$ cat src/rtl/riscv_v_mask_alu_ctrl.sv
// Sequencer for the vector mask logical unit.
// One instruction in flight: reads vs1, vs2 and old vd over a shared read
// port, drives the mask ALU, merges the result with old vd under vl
// (tail-undisturbed) and writes back through a ready/valid port.
module riscv_v_mask_alu_ctrl #(
  parameter int MASK_W = 128,
  parameter int VL_W   = $clog2(MASK_W) + 1
) (
  input  logic              clk,
  input  logic              rst_n,
  input  logic              req_valid,
  output logic              req_ready,
  input  logic [2:0]        req_op,
  input  logic [4:0]        req_vs1,
  input  logic [4:0]        req_vs2,
  input  logic [4:0]        req_vd,
  input  logic [VL_W-1:0]   req_vl,
  output logic              rf_rd_en,
  output logic [4:0]        rf_rd_addr,
  input  logic [MASK_W-1:0] rf_rd_data,
  output logic              alu_is_mask,
  output logic              alu_is_and,
  output logic              alu_is_or,
  output logic              alu_is_xor,
  output logic              alu_is_negate_srca,
  output logic              alu_is_negate_result,
  output logic [MASK_W-1:0] alu_srca,
  output logic [MASK_W-1:0] alu_srcb,
  input  logic [MASK_W-1:0] alu_result,
  output logic              wr_valid,
  input  logic              wr_ready,
  output logic [4:0]        wr_addr,
  output logic [MASK_W-1:0] wr_data,
  output logic              done
);

  typedef enum logic [2:0] {
    IDLE   = 3'd0,
    RD_VS1 = 3'd1,
    RD_VS2 = 3'd2,
    RD_VD  = 3'd3,
    EXEC   = 3'd4,
    WB     = 3'd5
  } state_e;

  localparam logic [VL_W-1:0] VL_MAX = VL_W'(MASK_W);

  state_e            state_q, state_d;
  logic [2:0]        op_q;
  logic [4:0]        vs1_idx_q, vs2_idx_q, vd_idx_q;
  logic [VL_W-1:0]   vl_q;
  logic [MASK_W-1:0] vs1_q, vs2_q, wr_data_q;
  logic              done_pend_q;

  logic              can_accept;
  logic              accept;
  logic [VL_W-1:0]   vl_clamp;
  logic [MASK_W-1:0] merged;

  // A zero-length request still owes a done pulse next cycle, so hold off
  // new requests until it has been delivered.
  assign can_accept = (state_q == IDLE) && !done_pend_q;
  assign accept     = req_valid && can_accept;
  assign vl_clamp   = (req_vl > VL_MAX) ? VL_MAX : req_vl;

  // State register
  always_ff @(posedge clk or negedge rst_n) begin
    if (!rst_n) state_q <= IDLE;
    else        state_q <= state_d;
  end

  // Next-state logic: fixed read sequence, then stall in WB on wr_ready
  always_comb begin
    state_d = state_q;
    unique case (state_q)
      IDLE:    if (accept) state_d = (vl_clamp == '0) ? IDLE : RD_VS1;
      RD_VS1:  state_d = RD_VS2;
      RD_VS2:  state_d = RD_VD;
      RD_VD:   state_d = EXEC;
      EXEC:    state_d = WB;
      WB:      if (wr_ready) state_d = IDLE;
      default: state_d = IDLE;
    endcase
  end

  // Output decode; everything is gated by state so reset forces it to zero
  always_comb begin
    req_ready            = can_accept;
    rf_rd_en             = 1'b0;
    rf_rd_addr           = '0;
    alu_is_mask          = 1'b0;
    alu_is_and           = 1'b0;
    alu_is_or            = 1'b0;
    alu_is_xor           = 1'b0;
    alu_is_negate_srca   = 1'b0;
    alu_is_negate_result = 1'b0;
    alu_srca             = '0;
    alu_srcb             = '0;
    wr_valid             = 1'b0;
    wr_addr              = '0;
    wr_data              = '0;
    done                 = done_pend_q;
    unique case (state_q)
      RD_VS1: begin
        rf_rd_en   = 1'b1;
        rf_rd_addr = vs1_idx_q;
      end
      RD_VS2: begin
        rf_rd_en   = 1'b1;
        rf_rd_addr = vs2_idx_q;
      end
      RD_VD: begin
        rf_rd_en   = 1'b1;
        rf_rd_addr = vd_idx_q;
      end
      EXEC: begin
        alu_is_mask = 1'b1;
        alu_srca    = vs1_q;
        alu_srcb    = vs2_q;
        // op[2]: OR family; 011/111: XOR family; else AND family
        alu_is_xor           = (op_q[1:0] == 2'b11);
        alu_is_or            = op_q[2] && (op_q[1:0] != 2'b11);
        alu_is_and           = !op_q[2] && (op_q[1:0] != 2'b11);
        alu_is_negate_srca   = (op_q[1:0] == 2'b10);
        alu_is_negate_result = (op_q == 3'b001) || (op_q == 3'b101) ||
                               (op_q == 3'b111);
      end
      WB: begin
        wr_valid = 1'b1;
        wr_addr  = vd_idx_q;
        wr_data  = wr_data_q;
        done     = wr_ready;
      end
      default: ;
    endcase
  end

  // Tail-undisturbed merge: body bits from the ALU, tail bits from old vd,
  // which is on the read port during EXEC
  always_comb begin
    merged = '0;
    for (int i = 0; i < MASK_W; i++)
      merged[i] = (i < int'(vl_q)) ? alu_result[i] : rf_rd_data[i];
  end

  // Request latch, operand capture and result register
  always_ff @(posedge clk or negedge rst_n) begin
    if (!rst_n) begin
      op_q        <= '0;
      vs1_idx_q   <= '0;
      vs2_idx_q   <= '0;
      vd_idx_q    <= '0;
      vl_q        <= '0;
      vs1_q       <= '0;
      vs2_q       <= '0;
      wr_data_q   <= '0;
      done_pend_q <= 1'b0;
    end else begin
      done_pend_q <= accept && (vl_clamp == '0);
      if (accept) begin
        op_q      <= req_op;
        vs1_idx_q <= req_vs1;
        vs2_idx_q <= req_vs2;
        vd_idx_q  <= req_vd;
        vl_q      <= vl_clamp;
      end
      if (state_q == RD_VS2) vs1_q     <= rf_rd_data;
      if (state_q == RD_VD)  vs2_q     <= rf_rd_data;
      if (state_q == EXEC)   wr_data_q <= merged;
    end
  end

endmodule

$ cat config.mk
export PLATFORM = asap7
export DESIGN_NAME = riscv_v_mask_alu_ctrl
export DESIGN_NICKNAME = d
export VERILOG_FILES = /design/src/rtl/riscv_v_mask_alu_ctrl.sv
export SDC_FILE = /design/constraint.sdc
export NUM_CORES = 1
export LEC_CHECK = 0
export BUFFER_PORTS_ARGS = -buffer_cell BUFx2_ASAP7_75t_R
export CORE_ASPECT_RATIO = 1.2
export CORE_MARGIN = 2.5
export CORE_UTILIZATION = 50
export CORNER = WC
export DETAILED_ROUTE_END_ITERATION = 7
export PLACE_DENSITY = 0.77
export SLEW_MARGIN = 10
export SYNTH_ARGS = -nofsm -noshare
export SYNTH_HDL_FRONTEND = slang
export SYNTH_SLANG_ARGS = --single-unit
export TNS_END_PERCENT = 20
$ cat constraint.sdc
# times in ps, capacitances in fF
create_clock -name clk -period 550 [get_ports clk]
set_clock_uncertainty 20 [all_clocks]
set_input_delay 110 -clock clk [delete_from_list [all_inputs] [get_ports clk]]
set_output_delay 110 -clock clk [all_outputs]
set_load 1 [all_outputs]
==> results of run 1 <==
worst reg2reg max path, delay by kind of cell, from the launching register on:
| family | cells | stage delay [ps] |
|---|---|---|
| and+or+nand+nor | 2 | 142 |
| DFF | 1 | 95 |
| AOI/OAI and AO/OA | 1 | 56 |
| buffers and inverters | 6 | 250 |
worst max path at each step:
stage	start	endpoint	slack (ps)	cells past startpoint
finish	state_q[1]$_DFFE_PN0P_	alu_srcb[0]	-108	6
global route	state_q[1]$_DFFE_PN0P_	alu_srcb[39]	-121	6
CTS	state_q[0]$_DFFE_PN0P_	alu_is_xor	-85	6
detailed placement	state_q[2]$_DFFE_PN0P_	vs1_q[80]$_DFFE_PN0P_	21	5
global placement	state_q[2]$_DFFE_PN0P_	vs2_q[56]$_DFFE_PN0P_	32	5
floorplan	state_q[0]$_DFFE_PN0P_	alu_srca[0]	30	7
metal layers:
layer	GRT usage (%)	wire length [µm]	up-vias
M7	0	2	-
M4	9.37	2890	633
M6	0	25	4
M1	-	-	10076
M3	27.1	5500	3563
M5	6.27	984	22
M2	32.5	3580	16032
report_power, final:
| part | switching (W) | total, W | internal, W |
|---|---|---|---|
| clock network | 0.000254 | 0.000509 | 0.000255 |
| logic | 0.00113 | 0.00214 | 0.00101 |
| registers | 0.000344 | 0.00154 | 0.00119 |
kinds of logic (layout without fill, tap and decap cells):
| family | Yosys count | in the layout | synth area share [%] |
|---|---|---|---|
| simple gates | 1032 | 1032 | 27.0 |
| other cells | 1 | 414 | 0.0128 |
| compound gates | 657 | 657 | 20.0 |
| buf+inv | 325 | 1113 | 6.92 |
| flops | 414 | 414 | 46.0 |
layout make-up:
type	count	area [µm²]	area share [%]
Multi-Input combinational cell	1689	161	36.8
Sequential cell	414	157	35.8
Timing Repair Buffer	1007	83.1	18.9
Tie cell	414	18.1	4.13
Clock buffer	30	8.21	1.87
Tap cell	210	6.12	1.40
Inverter	68	3.30	0.752
Clock inverter	8	1.27	0.289
layout by cell type, fill, tap and decap left out, drive strengths merged, types with 2 or more instances in the layout:
cell       count
AOI211        19
AND4          26
AOI21          9
OAI21         44
OA211        112
AOI221         7
INV           73
CKINVDC        3
OA21          75
NAND3          2
TIEHI        414
AND2          16
BUF         1037
NOR2         693
DFFASRHQN    414
NAND2        117
AND5          17
AND3          49
AO21         365
OR4           49
OA31          11
OR3           58
AO32           3
AO22           2
OR2            5
AOI22          6
state kept, by name, summed over array words and instances (netlist names):
name / cells
done_pend_q: 1
op_q: 3
state_q: 3
vd_idx_q: 5
vl_q: 8
vs1_idx_q: 5
vs1_q: 128
vs2_idx_q: 5
vs2_q: 128
wr_data_q: 128
through the flow:
step           util (%)  power, W  hold WS [ps]  setup slack, ps
2_1_floorplan         -   0.00305          61.8             30.3
3_3_place_gp       60.3   0.00348          66.5             31.7
3_5_place_dp       60.3   0.00352          67.9             21.1
4_1_cts            64.0   0.00407         0.180            -85.2
5_1_grt            65.1   0.00429         0.659             -121
6_report           65.1   0.00419          6.31             -108
what timing repair did:
action,in CTS,in global routing
hold buffers,163,4
setup endpoints to repair,404,404
setup buffers,2,17
hold endpoints to repair,326,5
gates cloned,3,10
==> flow_summary_export.csv, run 1 <==
group,metric,value,unit
placed_design,place.detailed.instances,3603,
setup_path,crit_fanout,19,
setup_path,end_kind,"primary output",
pwr,power.leakage,4880,nW
routing,postRouteWirelength,13000,µm
setup_path,crit_path_top_delay_cell,"DFFASRHQNx1_ASAP7_75t_R",
setup_path,timing.critical_path.buf_inv,4,
hold_path,whs_path_depth,3,
placed_design,place_area,406,µm²
timing,report.final.setup_viol,435,
yosys,post-synth-top-area-fraction,46.0,%
global_route,wire_length_of_the_first_global_routing_pass,17700,µm
yosys,synth_seq_area_share,46.0,%
setup_path,timing_worst_setup_path_type,"register to primary output",
timing,fmaxAchievable,1520,MHz
global_route,gr-total-overflow,0,
setup_path,crit-reg2reg-launch,"state_q[1]$_DFFE_PN0P_",
setup_path,worstSetupStartpointType,"register",
cts,cts_htree_levels,1,
cells_and_area,syn2layout_area_growth,28.6,%
cts,root_buffer,"BUFx8_ASAP7_75t_R",
placed_design,io_buffers,689,
status,outcome,"finished with violations",
timing,slew_viol_final,0,
die,fp.dieArea,969,µm²
timing,fin_crit,658,ps
cells_and_area,layoutNonFillerInstCount,3840,
global_route,maximum_number_of_pins_on_one_net_before_global_route_repair,62,
setup_path,delay_of_the_slowest_cell_on_the_worst_path,95,ps
routing,drt_pass1_iterations,4,
pwr,cellPowerDensity,9550,nW/µm²
hold_path,worst_hold_path.endpoint,"vs2_idx_q[3]$_DFFE_PN0P_",
yosys,synth_top_cell_by_area,"DFFASRHQNx1_ASAP7_75t_R",
routing,routed_wl_per_cell,3.38,µm
cts,clk-insertion-delay-late,145,ps
setup_path,reg2reg_depth,9,
hold_path,holdCritPathClass,"input port to register",
timing,final_hold_viol_count,0,
yosys,ys_types,35,
cts,cts_buffers,23,
timing,worst_slack,-108,ps
die,die-width,28.8,µm
pwr,vdd_drop_max,3.75,mV
cts,clk_pin_slew,28,ps
cells_and_area,num-nets-final,3903,
die,floorplan.initialDensity,50.6,%
hold_path,timing.hold.worst.start,"req_vs2[3]",
status,failed_checks,"setup timing",
setup_path,crit_arrival,528,ps
global_route,via_count_of_the_first_global_routing_pass,26296,
die,num_ports,690,
die,core_region_area,674,µm²
cells_and_area,filler_cell_count,3307,
yosys,asyncSetResetFlopFracSynth,100,%
cells_and_area,drive_above_1_share,35.6,%
routing,dr.first_iter.drc_count,1035,
routing,via_count,30330,
yosys,synthesis.area,341,µm²
setup_path,timing.critical_path.cells,"INVx2 > OR3x2 > BUFx16f > BUFx12f > NOR2x1 > BUFx3",
cts,cts_num_sinks,414,
setup_path,r2r-end,"wr_data_q[33]$_DFFE_PN0P_",
placed_design,gp_congestion,0.657,
setup_path,cp_top_family,"buffers and inverters",
yosys,ys.flop_type,"DFFASRHQNx1_ASAP7_75t_R",
routing,avgViaCountPerCell,7.90,
timing,grt_setup_unrepaired,"yes",
die,die-height,33.6,µm
timing,setup_tns,-31328,ps
yosys,average_instance_area_after_synthesis,0.140,µm²
yosys,post_synth_most_frequent_cells,"NOR2x1_ASAP7_75t_R (693), DFFASRHQNx1_ASAP7_75t_R (414), AO21x1_ASAP7_75t_R (365)",
cells_and_area,final_area,438,µm²
cts,cts_tree,"built",
job,timing.max_cap.violations,0,
yosys,ys.warnings.count,1,
timing,slew_headroom,35.3,%
yosys,synthesis.instances,2429,
cells_and_area,insertedDiodeCount,0,
yosys,yosysMostFrequentCell,"NOR2x1_ASAP7_75t_R",
setup_path,cp_data_required_time,420,ps
yosys,ys_ff_latch,414,
routing,detail_route.drc_violations,0,
routing,postRouteAntennaNets,0,
die,fp-row-count,105,
timing,finalCritPeriodShare,120,%
setup_path,rrSetupSlack,-25,ps
yosys,synthTopCellsByArea,"DFFASRHQNx1_ASAP7_75t_R (46%), NOR2x1_ASAP7_75t_R (18%), AO21x1_ASAP7_75t_R (9.4%), BUFx2_ASAP7_75t_R (3.9%), OA211x2_ASAP7_75t_R (3.8%)",
placed_design,dp_hpwl,10300,µm
global_route,grt_util_all_layers,15.1,%
timing,worst-slew-pin-transition,207,ps
cts,clockBufferDepth,3,
(Power assumes the default switching activity.)
==> run 2, diff against run 1 <==
--- a/config.mk
+++ b/config.mk
@@ -6,12 +6,14 @@
 export NUM_CORES = 1
 export LEC_CHECK = 0
 export BUFFER_PORTS_ARGS = -buffer_cell BUFx2_ASAP7_75t_R
+export CAP_MARGIN = 20
 export CORE_ASPECT_RATIO = 1.2
 export CORE_MARGIN = 2.5
 export CORE_UTILIZATION = 50
 export CORNER = WC
 export DETAILED_ROUTE_END_ITERATION = 7
-export PLACE_DENSITY = 0.77
+export MAX_ROUTING_LAYER = M5
+export PLACE_DENSITY = 0.85
 export SLEW_MARGIN = 10
 export SYNTH_ARGS = -nofsm -noshare
 export SYNTH_HDL_FRONTEND = slang
==> flow_summary_export.csv, run 2 (synthesis gave the netlist of run 1 again) <==
group,metric,value,unit
cells_and_area,largest_regs,"vs1_q (128), vs2_q (128), wr_data_q (128)",
timing,fin_crit,634,ps
cells_and_area,final_area,442,µm²
global_route,via_count_of_the_first_global_routing_pass,25907,
routing,dr.first_iter.drc_count,1155,
setup_path,cp_num_cells,7,
cells_and_area,num-nets-final,3917,
cts,cts_tree,"built",
setup_path,timing_worst_setup_path_type,"register to primary output",
routing,via_count,30694,
pwr,power.leakage,5050,nW
cts,cts_htree_levels,1,
pwr,power.clock.fraction,12.0,%
placed_design,dp_worst_setup_slack,37.5,ps
timing,setup_tns,-28573,ps
cells_and_area,layoutNonFillerInstCount,3858,
placed_design,place_area,407,µm²
routing,postRouteAntennaNets,0,
die,num_ports,690,
setup_path,crit_fanout,11,
die,core_region_area,674,µm²
setup_path,cp_top_family,"buffers and inverters",
cells_and_area,mostFrequentLayoutCell,"BUFx2_ASAP7_75t_R",
timing,worst_slack,-84.4,ps
routing,routed_wl_per_cell,3.48,µm
hold_path,holdCritPathClass,"input port to register",
cts,cts_num_sinks,414,
pwr,cellPowerDensity,9600,nW/µm²
global_route,maximum_number_of_pins_on_one_net_before_global_route_repair,62,
setup_path,worstSetupStartpointType,"register",
global_route,gr-total-overflow,0,
cells_and_area,layout.cells.most_common_list,"BUFx2_ASAP7_75t_R (760), NOR2x1_ASAP7_75t_R (670), DFFASRHQNx1_ASAP7_75t_R (414), TIEHIx1_ASAP7_75t_R (414), AO21x1_ASAP7_75t_R (365)",
routing,drt_pass1_iterations,4,
routing,postRouteWirelength,13400,µm
cells_and_area,insertedDiodeCount,0,
setup_path,crit_arrival,504,ps
cts,clk_pin_slew,28,ps
routing,avgViaCountPerCell,7.96,
pwr,seq_power_share,36.3,%
setup_path,rrSetupSlack,-3,ps
timing,worst-slew-pin-transition,213,ps
placed_design,io_buffers,689,
pwr,cellInternalPower,0.00248,W
setup_path,critical-path-top-cell-by-count,"BUFx6f_ASAP7_75t_R",
setup_path,crit_path_top_delay_cell,"DFFASRHQNx1_ASAP7_75t_R",
setup_path,r2r-end,"wr_data_q[44]$_DFFE_PN0P_",
timing,slew_viol_final,0,
global_route,grt_util_all_layers,20.1,%
placed_design,place.detailed.instances,3614,
timing,final_hold_viol_count,0,
pwr,vdd_drop_max,3.76,mV
timing,grt_setup_unrepaired,"yes",
die,die-height,33.6,µm
job,timing.max_cap.violations,0,
cells_and_area,drive_above_1_share,36.0,%
timing,fmaxAchievable,1580,MHz
die,floorplan.initialDensity,50.6,%
placed_design,gp_congestion,0.763,
cells_and_area,fin_util,65.7,%
setup_path,delay_of_the_slowest_cell_on_the_worst_path,95,ps
setup_path,cp_data_required_time,420,ps
pwr,switching_power,0.00176,W
setup_path,end_kind,"primary output",
placed_design,dp_hpwl,10300,µm
die,die-width,28.8,µm
pwr,pwr-share-comb,51.7,%
timing,slew_headroom,33.6,%
cts,clockBufferDepth,3,
status,outcome,"finished with violations",
setup_path,crit-reg2reg-launch,"state_q[1]$_DFFE_PN0P_",
global_route,wire_length_of_the_first_global_routing_pass,18000,µm
die,fp-row-count,105,
cts,root_buffer,"BUFx8_ASAP7_75t_R",
setup_path,crit_path_start,"state_q[1]$_DFFE_PN0P_",
die,fp.dieArea,969,µm²
setup_path,timing.critical_path.cells,"INVx2 > OR3x2 > BUFx6f > BUFx12f > BUFx6f > NOR2x1 > BUFx2",
pwr,swShare,41.5,%
cts,clk-insertion-delay-late,141,ps
setup_path,reg2reg_depth,7,
routing,detail_route.drc_violations,0,
setup_path,capture_point_of_the_worst_path,"alu_srcb[99]",
status,failed_checks,"setup timing",
timing,report.final.setup_viol,405,
setup_path,timing.critical_path.buf_inv,5,
timing,finalCritPeriodShare,115,%
cts,cts_buffers,23,
cells_and_area,syn2layout_area_growth,29.8,%
## run 2: worst min-delay path, stage by stage
cell and delay [ps]:
BUFx2_ASAP7_75t_R 24, BUFx2_ASAP7_75t_R 27, AO21x1_ASAP7_75t_R 30
## run 2: worst min path at each step
stage | from | end | slack, ps | cells past startpoint
after floorplan | rst_n | done_pend_q$_DFF_PN0_ | 62 | 0
after global placement | wr_data_q[31]$_DFFE_PN0P_ | wr_data_q[31]$_DFFE_PN0P_ | 67 | 1
after detailed placement | wr_data_q[31]$_DFFE_PN0P_ | wr_data_q[31]$_DFFE_PN0P_ | 68 | 1
after CTS | req_vs2[1] | vs2_idx_q[1]$_DFFE_PN0P_ | 0.1 | 3
after global routing | req_vl[2] | vl_q[2]$_DFFE_PN0P_ | 0.02 | 3
final | req_vs2[4] | vs2_idx_q[4]$_DFFE_PN0P_ | 6 | 3
## run 2: power groups by stage
stage | registers [W] | logic, W | clock network, W
floorplan | 0.00145 | 0.00160 | 0
global placement | 0.00153 | 0.00197 | 0
detailed placement | 0.00153 | 0.00200 | 0
CTS | 0.00153 | 0.00208 | 0.000505
global route | 0.00155 | 0.00226 | 0.000525
finish | 0.00154 | 0.00220 | 0.000507
## run 2: metrics by stage
stage                     total power, W  hold WS (ps)
after floorplan                  0.00305          61.8
after global placement           0.00350          67.0
after detailed placement         0.00353          68.5
after CTS                        0.00412         0.143
after global routing             0.00434        0.0157
final                            0.00425          5.61
## run 2: what timing repair did
item                                    CTS  global route
setup buffers                             9             5
cloned                                    6            17
hold endpoints to repair                334            10
hold buffers                            159             7
endpoints found under the setup margin  404           419
pin swaps                                 1             2
## run 2: cell type report
class | count | area, µm²
fill | 3107 | 231
multi-input combinational | 1689 | 162
sequential | 414 | 157
timing repair buffer | 1021 | 87.0
tie | 414 | 18.1
clock buffer | 29 | 7.77
tap | 210 | 6.12
inverter | 68 | 3.06
clock inverter | 13 | 1.79
## run 2: per-layer routing
layer / up-vias / GRT usage (%) / wire, µm
M6: 0 / - / 0
M3: 3833 / 29.0 / 5920
M7: - / - / 0
M5: 0 / 5.91 / 991
M2: 16124 / 34.1 / 3720
M1: 10108 / - / -
M4: 629 / 7.27 / 2780
